### config.mk
export PLATFORM = asap7
export DESIGN_NAME = mc_control
export DESIGN_NICKNAME = d
export VERILOG_FILES = /design/src/rtl/mc_control.sv
export SDC_FILE = /design/constraint.sdc
export NUM_CORES = 1
export LEC_CHECK = 0
export ABC_AREA = 1
export BUFFER_PORTS_ARGS = -buffer_cell BUFx2_ASAP7_75t_R
export CAP_MARGIN = 10
export CORE_MARGIN = 1
export CORE_UTILIZATION = 45
export CORNER = BC
export DETAILED_ROUTE_END_ITERATION = 12
export PLACE_DENSITY_LB_ADDON = 0.2
export SYNTH_ARGS = -nofsm -noshare
export SYNTH_HDL_FRONTEND = slang
export SYNTH_SLANG_ARGS = --single-unit
### constraint.sdc
# times in ps, capacitances in fF
create_clock -name clk -period 232 [get_ports clk]
set_input_delay 34.8 -clock clk [delete_from_list [all_inputs] [get_ports clk]]
set_output_delay 34.8 -clock clk [all_outputs]
set_load 1 [all_outputs]
### src/rtl/mc_control.sv
`default_nettype none
// ============================================================================
//  Module   : mc_control
//  Purpose  : Multi-cycle control sequencer for a MIPS datapath. Steps one
//             shared memory, the ALU and the register file through fetch,
//             decode, execute, memory and writeback phases. The memory side
//             uses a ready handshake, so memory latency can vary. A
//             retired-instruction counter and an illegal-opcode pulse are
//             provided for debug.
//
//  Build option:
//    MC_JUMP_EN  - when defined, opcode 000010 (J) is decoded and the JUMP
//                  state exists. When undefined, J is treated as illegal.
//
//  Parameters:
//    CNT_W        width of the retired-instruction counter
//
//  Ports:
//    clk          system clock, rising edge
//    rst_n        asynchronous active-low reset
//    opCode       instruction[31:26] from the instruction register
//    zero         ALU zero flag (the datapath qualifies pcWriteCond with it)
//    mem_ready    memory completes the current read/write this cycle
//    pcWrite      unconditional PC load
//    pcWriteCond  PC load if zero
//    iOrD         memory address select: 0 PC, 1 ALUOut
//    memRead      memory read request
//    memWrite     memory write request
//    irWrite      instruction register load
//    memToReg     writeback select: 0 ALUOut, 1 MDR
//    regWrite     register file write
//    regDist      destination select: 0 rt, 1 rd
//    ALUSrcA      0 PC, 1 rs
//    ALUSrcB      00 rt, 01 const 4, 10 signext imm, 11 signext imm<<2
//    aluOp        000 R-type (funct decides), 001 add, 010 subtract
//    pcSource     00 ALU result, 01 ALUOut, 10 jump target
//    state        current state encoding
//    illegal      one-cycle pulse in DECODE on an unsupported opcode
//    instr_count  retired instructions, wraps
//
//  Revision : 1.0  initial release
// ============================================================================
module mc_control #(
    parameter int CNT_W = 16
) (
    input  logic             clk,
    input  logic             rst_n,
    input  logic [5:0]       opCode,
    input  logic             zero,
    input  logic             mem_ready,
    output logic             pcWrite,
    output logic             pcWriteCond,
    output logic             iOrD,
    output logic             memRead,
    output logic             memWrite,
    output logic             irWrite,
    output logic             memToReg,
    output logic             regWrite,
    output logic             regDist,
    output logic             ALUSrcA,
    output logic [1:0]       ALUSrcB,
    output logic [2:0]       aluOp,
    output logic [1:0]       pcSource,
    output logic [3:0]       state,
    output logic             illegal,
    output logic [CNT_W-1:0] instr_count
);

    // ------------------------------------------------------------------
    // Opcodes
    // ------------------------------------------------------------------
    localparam logic [5:0] OP_R    = 6'b000000;
    localparam logic [5:0] OP_LW   = 6'b100011;
    localparam logic [5:0] OP_SW   = 6'b101011;
    localparam logic [5:0] OP_BEQ  = 6'b000100;
    localparam logic [5:0] OP_ADDI = 6'b001000;
`ifdef MC_JUMP_EN
    localparam logic [5:0] OP_J    = 6'b000010;
`endif

    // ------------------------------------------------------------------
    // State encoding. Without the jump option, code 11 is simply one more
    // unused encoding and recovers to FETCH like 12..15.
    // ------------------------------------------------------------------
    typedef enum logic [3:0] {
        FETCH  = 4'd0,
        DECODE = 4'd1,
        MEMADR = 4'd2,
        MEMRD  = 4'd3,
        MEMWB  = 4'd4,
        MEMWR  = 4'd5,
        EXEC   = 4'd6,
        RWB    = 4'd7,
        BRANCH = 4'd8,
        ADDIEX = 4'd9,
        ADDIWB = 4'd10
`ifdef MC_JUMP_EN
        ,
        JUMP   = 4'd11
`endif
    } state_t;

    // Moore control word, held in a register and loaded with the value
    // belonging to the state being entered.
    typedef struct packed {
        logic       pc_wr;
        logic       pc_wr_cond;
        logic       i_or_d;
        logic       mem_rd;
        logic       mem_wr;
        logic       mem_to_reg;
        logic       reg_wr;
        logic       reg_dst;
        logic       src_a;
        logic [1:0] src_b;
        logic [2:0] alu_op;
        logic [1:0] pc_src;
    } ctl_t;

    state_t     cur;
    state_t     nxt;
    ctl_t       ctl;
    logic       retire;
    logic       bad_op;
    logic       fetch_hs;

    // The zero flag is consumed by the datapath together with pcWriteCond;
    // the sequencer itself never branches on it.
    logic       unused_zero;
    assign unused_zero = zero;

    // ------------------------------------------------------------------
    // Moore output table; anything not listed for a state is 0.
    // ------------------------------------------------------------------
    function automatic ctl_t moore_out(input state_t s);
        ctl_t c;
        c = '0;
        case (s)
            FETCH: begin
                c.mem_rd = 1'b1;
                c.src_b  = 2'b01;
                c.alu_op = 3'b001;
            end
            DECODE: begin
                // Branch target computed speculatively into ALUOut.
                c.src_b  = 2'b11;
                c.alu_op = 3'b001;
            end
            MEMADR: begin
                c.src_a  = 1'b1;
                c.src_b  = 2'b10;
                c.alu_op = 3'b001;
            end
            MEMRD: begin
                c.mem_rd = 1'b1;
                c.i_or_d = 1'b1;
            end
            MEMWB: begin
                c.reg_wr     = 1'b1;
                c.mem_to_reg = 1'b1;
            end
            MEMWR: begin
                c.mem_wr = 1'b1;
                c.i_or_d = 1'b1;
            end
            EXEC: begin
                c.src_a  = 1'b1;
                c.alu_op = 3'b000;
            end
            RWB: begin
                c.reg_wr  = 1'b1;
                c.reg_dst = 1'b1;
            end
            BRANCH: begin
                c.src_a      = 1'b1;
                c.alu_op     = 3'b010;
                c.pc_wr_cond = 1'b1;
                c.pc_src     = 2'b01;
            end
            ADDIEX: begin
                c.src_a  = 1'b1;
                c.src_b  = 2'b10;
                c.alu_op = 3'b001;
            end
            ADDIWB: begin
                c.reg_wr = 1'b1;
            end
`ifdef MC_JUMP_EN
            JUMP: begin
                c.pc_wr  = 1'b1;
                c.pc_src = 2'b10;
            end
`endif
            default: begin
                c = '0;
            end
        endcase
        return c;
    endfunction

    // ------------------------------------------------------------------
    // Next-state, retire and illegal-opcode decode
    // ------------------------------------------------------------------
    always_comb begin
        nxt    = cur;
        retire = 1'b0;
        bad_op = 1'b0;
        case (cur)
            FETCH: begin
                if (mem_ready) begin
                    nxt = DECODE;
                end
            end
            DECODE: begin
                case (opCode)
                    OP_R:          nxt = EXEC;
                    OP_LW, OP_SW:  nxt = MEMADR;
                    OP_BEQ:        nxt = BRANCH;
                    OP_ADDI:       nxt = ADDIEX;
`ifdef MC_JUMP_EN
                    OP_J:          nxt = JUMP;
`endif
                    default: begin
                        bad_op = 1'b1;
                        nxt    = FETCH;
                    end
                endcase
            end
            MEMADR: begin
                // Only LW and SW reach this state; IR is stable meanwhile.
                nxt = (opCode == OP_SW) ? MEMWR : MEMRD;
            end
            MEMRD: begin
                if (mem_ready) begin
                    nxt = MEMWB;
                end
            end
            MEMWB: begin
                nxt    = FETCH;
                retire = 1'b1;
            end
            MEMWR: begin
                if (mem_ready) begin
                    nxt    = FETCH;
                    retire = 1'b1;
                end
            end
            EXEC: begin
                nxt = RWB;
            end
            RWB: begin
                nxt    = FETCH;
                retire = 1'b1;
            end
            BRANCH: begin
                nxt    = FETCH;
                retire = 1'b1;
            end
            ADDIEX: begin
                nxt = ADDIWB;
            end
            ADDIWB: begin
                nxt    = FETCH;
                retire = 1'b1;
            end
`ifdef MC_JUMP_EN
            JUMP: begin
                nxt    = FETCH;
                retire = 1'b1;
            end
`endif
            default: begin
                // Unused encodings recover without counting an instruction.
                nxt = FETCH;
            end
        endcase
    end

    // ------------------------------------------------------------------
    // State, registered control word and retired-instruction counter
    // ------------------------------------------------------------------
    always_ff @(posedge clk or negedge rst_n) begin
        if (!rst_n) begin
            cur         <= FETCH;
            ctl         <= moore_out(FETCH);
            instr_count <= '0;
        end else begin
            cur <= nxt;
            ctl <= moore_out(nxt);
            if (retire) begin
                instr_count <= instr_count + 1'b1;
            end
        end
    end

    // ------------------------------------------------------------------
    // Outputs. Write/request strobes are qualified with rst_n so that an
    // asserted reset silences the memory and register file in the same
    // cycle, even though the control word holds the FETCH values (which
    // include a read request) while in reset.
    // ------------------------------------------------------------------
    assign fetch_hs    = (cur == FETCH) && mem_ready && rst_n;

    assign irWrite     = fetch_hs;
    assign pcWrite     = (ctl.pc_wr && rst_n) || fetch_hs;
    assign pcWriteCond = ctl.pc_wr_cond && rst_n;
    assign memRead     = ctl.mem_rd && rst_n;
    assign memWrite    = ctl.mem_wr && rst_n;
    assign regWrite    = ctl.reg_wr && rst_n;

    assign iOrD        = ctl.i_or_d;
    assign memToReg    = ctl.mem_to_reg;
    assign regDist     = ctl.reg_dst;
    assign ALUSrcA     = ctl.src_a;
    assign ALUSrcB     = ctl.src_b;
    assign aluOp       = ctl.alu_op;
    assign pcSource    = ctl.pc_src;

    assign state       = cur;
    assign illegal     = bad_op && rst_n;

endmodule
`default_nettype wire

==> results, run 1 <==
- The horizontal die dimension is 10.2 µm.
- STA classifies the critical path startpoint as a flop.
- In this run the core area contains 29 standard-cell rows.
- Counting every sink on the clock net gives 31.
- In the final routing, the length of wire on M2 measures approximately 180 µm.
- The overall power consumption is a little under 0.0009 W.
- For the worst setup path, the data arrival time is 188 ps.
- The clock tree buffer depth is 2.
- The floorplan die height is 10.2 µm.
- Of the post-synthesis cell area, the dominant cell type holds around 39%.
- Of the total synthesized cell area, the portion taken by AND, OR, NAND and NOR gates is 36.1%.
- The routed via count is roughly 1.9k.
- For this run, the number of Yosys warnings is 1.
- DFFASRHQNx1 takes more of the synthesized area than any other cell.
- The post-placement cell area is between 30 and 40 µm².
- The initial standard-cell utilization of the core is 47.4%.
- Summing every instance area after synthesis gives around 30 µm².
- The sum of negative setup slack is 0 ps.
- The largest net degree at the start of global routing is 22.
- The first TritonRoute pass finished after 3 iterations.
- TritonCTS built the clock tree.
- The number of unique standard cell types used by synthesis is 29.
- The number of synthesized register bits is 31.
- The time the final worst path needs with I/O delays and setup is 223 ps.
- Data on the critical path is required at its endpoint by 197 ps.
- The worst hold path belongs to the class in -> async.
- The number of max-slew violations in the final report is 0.
- The die covers 103 µm².
- Dividing the detail-routed via count by the number of cells gives between 5 and 6.
- Dividing the detail-routed wire length by the instance count gives ~1.3 µm.
- For this run, asynchronously set or reset flops after synthesis account for 100%.
- The tightest hold path in the finished design has a slack of ~8.6 ps.
- The leakage power is 20.9 nW.
- Averaged over all synthesized cells, the footprint is around 0.14 µm².
- The post-DP HPWL is 388 µm.
- The worst supply voltage drop on vdd is between 4 and 5 mV.
- Static timing analysis puts the maximum clock frequency at 4490 MHz.
- Global routing consumed, over all layers together, between 6 and 7% of the routing resources.
- The class of the most critical setup path is reg -> out.
- Setup repair after global routing left no endpoint under its margin.
- The transition time at the pin with the least slew margin is approximately 48 ps.
- In this run, CTS created clock tree buffers numbering 5.
- At the end of the flow, the number of nets in the layout was 314.
- The share of the synthesized netlist area taken by xor and xnor gates is about 5.3%.
- The detailed router's first-iteration violation count is 12.
- Of the cells placed in the final design, the portion with a size suffix greater than 1 is between 30% and 40%.
- The post-detailed-route DRC marker count is 0.
- Setup violations remaining at the end of the flow were counted as 0.
- The setup clock skew after layout is roughly 3.8 ps.
- Prior to clock tree synthesis, the placed netlist has a worst setup slack of between 15 and 20 ps.
- The final worst-path cycle share is a little over nine tenths.
- The wire length of the first global-routing pass is ~800 µm.
- In the synthesized netlist, the number of instances is 221.
- The area of the core region is 63.4 µm².
- The kind of end point of the critical path is an output pin.
- The final number of hold-violating endpoints is 0.
- In this run the clock root is driven by a BUFx2.
- The total inserted antenna cells is 0.
- The total overflow left after global routing is 0.
- The post-synthesis compound-gate area fraction is roughly 7.1%.
- The detailed-route wire length is around 470 µm.
- The most frequently used cell type in the post-synthesis netlist is INVx1.
- After routing the design area is approximately 37 µm².
- The dominant combinational cell family by area after synthesis is simple AND/OR/NAND/NOR gates.
- The run finished with clean final reports.
- In this run the worst path has a maximum fanout of 4.
- The share of the yosys chip area belonging to registers is between 30% and 40%.
- Wire segments on M4 add up to between 40 and 50 µm in the final route.
- The residual antenna-violating net count after detailed routing is 0.
- By area the synthesized netlist is led by DFFASRHQNx1 39%, NOR2x1 7.0%, NAND2x1 6.7%.
- The congestion estimate from routability-driven global placement came to 0.536.
- The worst path meets setup with just over 9 ps of slack.
- Input and output buffers added on the ports amount to 44.
- After filler insertion, the fill cell instance count of the layout stands at approximately 400.
- After clock tree synthesis, the repair step resized 0 gates.
- The count of boundary I/O pins is between 40 and 50.
- In the detailed route, the total length drawn on M3 is about 220 µm.
- For the worst-skew pair, the clock arrives at the later sink with an insertion delay of about 38 ps.
- The clock transition at the registers of the reported paths is ~24 ps.
- The area added between synthesis and finish is 23.5%.
- The post-synthesis adder-cell area fraction is 0%.
- The via count of the first global-routing pass is ~1.8k.
- In this run the power density over the cells is 23800 nW/µm².
- The dominant synthesized flop cell is DFFASRHQNx1.
- The H-tree was split into 2 levels.
- Ranked by instance count, the synthesized netlist is headed by 39 x INVx1, 31 x DFFASRHQNx1, 24 x NOR2x1.
- Across the run, the number of max-cap violations was 0.
- The worst pin sits at a relative slew slack of between 80 and 90%.
[routing by layer]
metal  vias up  share of wire (%)  GRT usage [%]
M6           0                  0              0
M5           0                4.9           2.98
M7           -                  0              0
M3          74                 46           11.7
M2         991                 39           13.2
M4          26                9.3           2.34
M1         774                  -              -
[through the flow]
stage / util, % / std cells
floorplan: - / 252
global placement: 56.1 / 347
detailed placement: 56.1 / 347
CTS: 57.8 / 358
global route: 58.5 / 363
finish: 58.5 / 363
[flip-flops by register name, indices dropped and copies added, names as in the netlist]
name,flops
pcSource,1
regDist,1
state,4
ALUSrcB,2
ALUSrcA,1
aluOp,1
instr_count,16
memToReg,1
ctl,3
iOrD,1
[worst paths after layout]
| check | cells past startpoint | slack (ps) | end | from |
|---|---|---|---|---|
| setup / recovery | 6 | 9 | illegal | state[1] |
| hold / removal | 2 | 9 | state[2] | rst_n |
| setup reg to reg | 10 | 12 | aluOp[0] | state[1] |
| hold reg to reg | 1 | 41 | instr_count[9] | instr_count[9] |
| max in group asynchronous | 3 | 157 | aluOp[0] | rst_n |
| min in group clk | 3 | 29 | memToReg | mem_ready |
[critical path, stage by stage (launching register included)]
cell and delay, ps:
DFFASRHQNx1 60, INVx6 10, NOR2x2 12, NAND2x2 12, INVx3 9, AND5x1 30, BUFx2 15
[cells in the final DEF (no fill, tap or decap), types with 2 or more instances in the layout]
master        n
OAI21x1       4
BUFx2        50
TIEHIx1      31
INVx5         2
AND3x1       10
NAND2x2       9
BUFx3        12
OA21x2        5
INVx3         4
DFFASRHQNx1  31
NAND3x2       2
NAND3x1       5
AND2x2       10
XOR2x2        9
TIELOx1       2
NAND2x1      23
NOR2x2        9
INVx1        39
NOR2x1       24
NOR3x1        3
AOI21x1       7
AO21x1        4
INVx2         2
[final cells by class]
cell class                      instances  area [µm²]  share of cell area (%)
Tap cell                               58        1.69                    4.56
Tie cell                               33        1.44                    3.89
Clock inverter                          1      0.0729                   0.196
Multi-Input combinational cell        128        14.6                    39.3
Clock buffer                            7       0.773                    2.08
Timing Repair Buffer                   57        4.33                    11.7
Sequential cell                        31        11.8                    31.7
Inverter                               48        2.45                    6.60
[logic make-up after synthesis]
kind of cell | after synthesis
AOI/OAI and AO/OA | 20
and+or+nand+nor | 98
buffers and inverters | 60
DFF | 31
other | 2
xor gates and xnor gates | 10
[report_power, final]
part | leakage [nW] | total, W | switching, W | internal, W
logic | 16.8 | 0.000469 | 0.000261 | 0.000207
registers | 3.42 | 0.000262 | 0.0000408 | 0.000221
clock network | 0.647 | 0.000152 | 0.0000724 | 0.0000795
[repair_timing]
item                       in CTS  in global routing
hold endpoints to repair       10                  0
setup endpoints to repair       3                  3
setup buffers                   2                  5
hold buffers                    1                  0
pin swaps                       0                  1
Note: power is estimated with default switching activity, not from simulation.
==> run 2, diff against run 1 <==
==> constraint.sdc (replaced) <==
# times in ps, capacitances in fF
create_clock -name clk -period 232 [get_ports clk]
set_input_delay 46.4 -clock clk [delete_from_list [all_inputs] [get_ports clk]]
set_output_delay 46.4 -clock clk [all_outputs]
set_load 1 [all_outputs]
==> results, run 2 (synthesis gave the netlist of run 1 again) <==
- The largest net degree at the start of global routing is 17 (-23%).
- The cell total after placement is 347 (unchanged).
- The final number of hold-violating endpoints is 0 (unchanged).
- The area of the core region came to 63.4 µm² (unchanged).
- The residual antenna-violating net count after detailed routing was 0 (unchanged).
- The class of the most critical setup path is reg -> out.
- The max capacitance violation total is 0 (unchanged).
- The horizontal die dimension was 10.2 µm (unchanged).
- The floorplan die height was 10.2 µm (unchanged).
- The detailed-route wire length is 459 µm (-2.5%).
- The areal power density over the cells came to 24200 nW/µm² (+1.8%).
- The sum of negative setup slack is 0 ps (unchanged).
- The maximum clock frequency is 4460 MHz (-0.61%).
- The worst supply voltage drop on vdd is 5.92 mV (+22%).
- TritonCTS built the clock tree.
- The number of buffers inserted by port buffering was 44 (unchanged).
- instr_count holds more flip-flops than any other register.
- The count of endpoints failing setup in the final report came to 0 (unchanged).
- The flow ran to the end, and the final reports show no timing, DRC or antenna violations.
- The critical path required time is 186 ps (-12 ps).
- The total track usage is 5.93% (-0.18 points).
- In the layout the commonest cells are 49 x BUFx2, 39 x INVx1, 31 x DFFASRHQNx1, 31 x TIEHIx1, 24 x NOR2x1.
- The cell chosen for the clock root is BUFx2.
- The number of flip-flops in the largest register came to 16 (unchanged).
- The routed via count is 1910 (+2.4%).
- The proportion of layout cells with a drive suffix above 1 is 41.5% (+1.8 points).
- The final estimated routing congestion in global placement came to 0.535 (-0.21%).
- The final worst-path cycle share is 96.6% (+0.59 points).
- The setup clock skew after layout is 3.98 ps (+0.196 ps).
- The H-tree depth is 2 (unchanged).
- The final worst slack is 7.81 ps (-1.36 ps).
- The average via count per standard cell is 5.18 (+0.75%).
- The number of max-slew violations in the final report is 0 (unchanged).
- The number of standard-cell rows in the floorplan is 29 (unchanged).
- The post-placement cell area is 35.6 µm² (unchanged).
- The sink count of the clock tree is 31 (unchanged).
- The overall power consumption is 0.000919 W (+4.1%).
- The post-DP HPWL is 375 µm (-3.3%).
- Setup repair after global routing left no endpoint under its margin.
- The wire length of the first global-routing pass is 777 µm (-1.4%).
- The clock tree buffer depth came to 2 (unchanged).
- The number of CTS-inserted buffers came to 5 (unchanged).
- The design area is 37.9 µm² (+2.2%).
- The detailed router's first-iteration violation count came to 22 (+10).
- The largest driver fanout on the critical path is 3 (-1).
- Relative to the synthesized area, the layout overhead comes to 26.3%.
- The worst slew margin relative to its limit is 86.0% (+0.99 points).
- The total inserted antenna cells is 0 (unchanged).
- The number of nets at the end of the flow was 320 (+1.9%).
- The remaining global-route overflow came to 0 (unchanged).
- The number of iterations in the first detailed-routing pass was 2 (-1).
- The initial standard-cell utilization of the core was 47.4% (unchanged).
- The final cell count without fillers came to 369 (+1.7%).
- The time the final worst path needs with I/O delays and setup came to 224 ps (+1.36 ps).
- The post-placement worst setup slack is 15.8 ps (-3.59 ps).
- The classification of the worst-slack hold path is in -> async.
- The type of element launching the critical path is a flop.
- The number of filler cells placed in the layout is 385 (-3.3%).
- The clock latency on the worst-skew pair is 38 ps (about the same).
- The most common cell after layout, fill and taps aside is BUFx2.
- The transition time at the pin with the least slew margin is 44.9 ps (-3.18 ps).
- The worst setup path is captured at an output pin.
- The via count of the first global-routing pass is 1815 (-0.98%).
- The post-detailed-route DRC marker count is 0 (unchanged).
- The total die area was 103 µm² (unchanged).
- The clock transition at the registers of the reported paths was 24 ps (about the same).
- The arrival time of the worst setup path is 178 ps (-10 ps).
- The routed wire length per instance is 1.24 µm (-4.1%).
- The count of boundary I/O pins is 48 (unchanged).
- The leakage power is 21.6 nW (+3.4%).
## run 2: area by class of cell
| cell class | instances | area (µm²) | share of cell area, % |
|---|---|---|---|
| Multi-Input combinational cell | 128 | 14.9 | 39.2 |
| Clock buffer | 7 | 0.773 | 2.04 |
| Tap cell | 58 | 1.69 | 4.46 |
| Inverter | 48 | 2.45 | 6.46 |
| Clock inverter | 1 | 0.0729 | 0.192 |
| Timing Repair Buffer | 63 | 4.87 | 12.8 |
| Tie cell | 33 | 1.44 | 3.80 |
| Sequential cell | 31 | 11.8 | 31.0 |
## run 2: power breakdown
| part | leakage [nW] | switching [W] | internal [W] |
|---|---|---|---|
| Combinational | 17.5 | 0.000269 | 0.000233 |
| Clock | 0.647 | 0.0000726 | 0.0000796 |
| Sequential | 3.42 | 0.0000426 | 0.000221 |
| Total | 21.6 | 0.000384 | 0.000534 |
## run 2: through the flow
step | hold slack (ps) | util (%)
detailed placement | 39.6 | 56.1
CTS | 9.95 | 58.6
global placement | 39.7 | 56.1
floorplan | 20.6 | -
finish | 11.3 | 59.8
global route | 9.21 | 59.8
## run 2: what timing repair did
item | in CTS | in global routing
pin swaps | 1 | 3
endpoints found under the setup margin | 3 | 3
setup buffers | 7 | 6
hold endpoints to repair | 1 | 0
hold buffers | 1 | 0
resized for setup | 2 | 2
## run 2: final timing paths
check / cells past startpoint / slack, ps / endpoint / from
worst max-delay path: 5 / 8 / irWrite / state[1]
worst min-delay path: 2 / 11 / ALUSrcA / rst_n
worst max register to register: 11 / 9 / instr_count[6] / state[2]
worst min register to register: 1 / 40 / instr_count[9] / instr_count[9]
max in group asynchronous: 3 / 166 / ctl[12] / rst_n
min in group clk: 1 / 40 / instr_count[9] / instr_count[9]
## run 2: routing by layer
layer  GRT usage (%)  routed length [µm]  up-vias
M1                 -                   -      786
M2              13.6                 193     1020
M3              10.9                 204       80
M4              2.30                  42       24
M5              2.48                  19        0
M6                 0                   0        0
M7                 0                   0        -
## run 2: worst max-delay path, stage by stage (launching register included)
cell	delay [ps]
DFFASRHQNx1	61
BUFx3	23
NAND2x2	11
NOR2x1	13
AND2x2	18
BUFx2	14
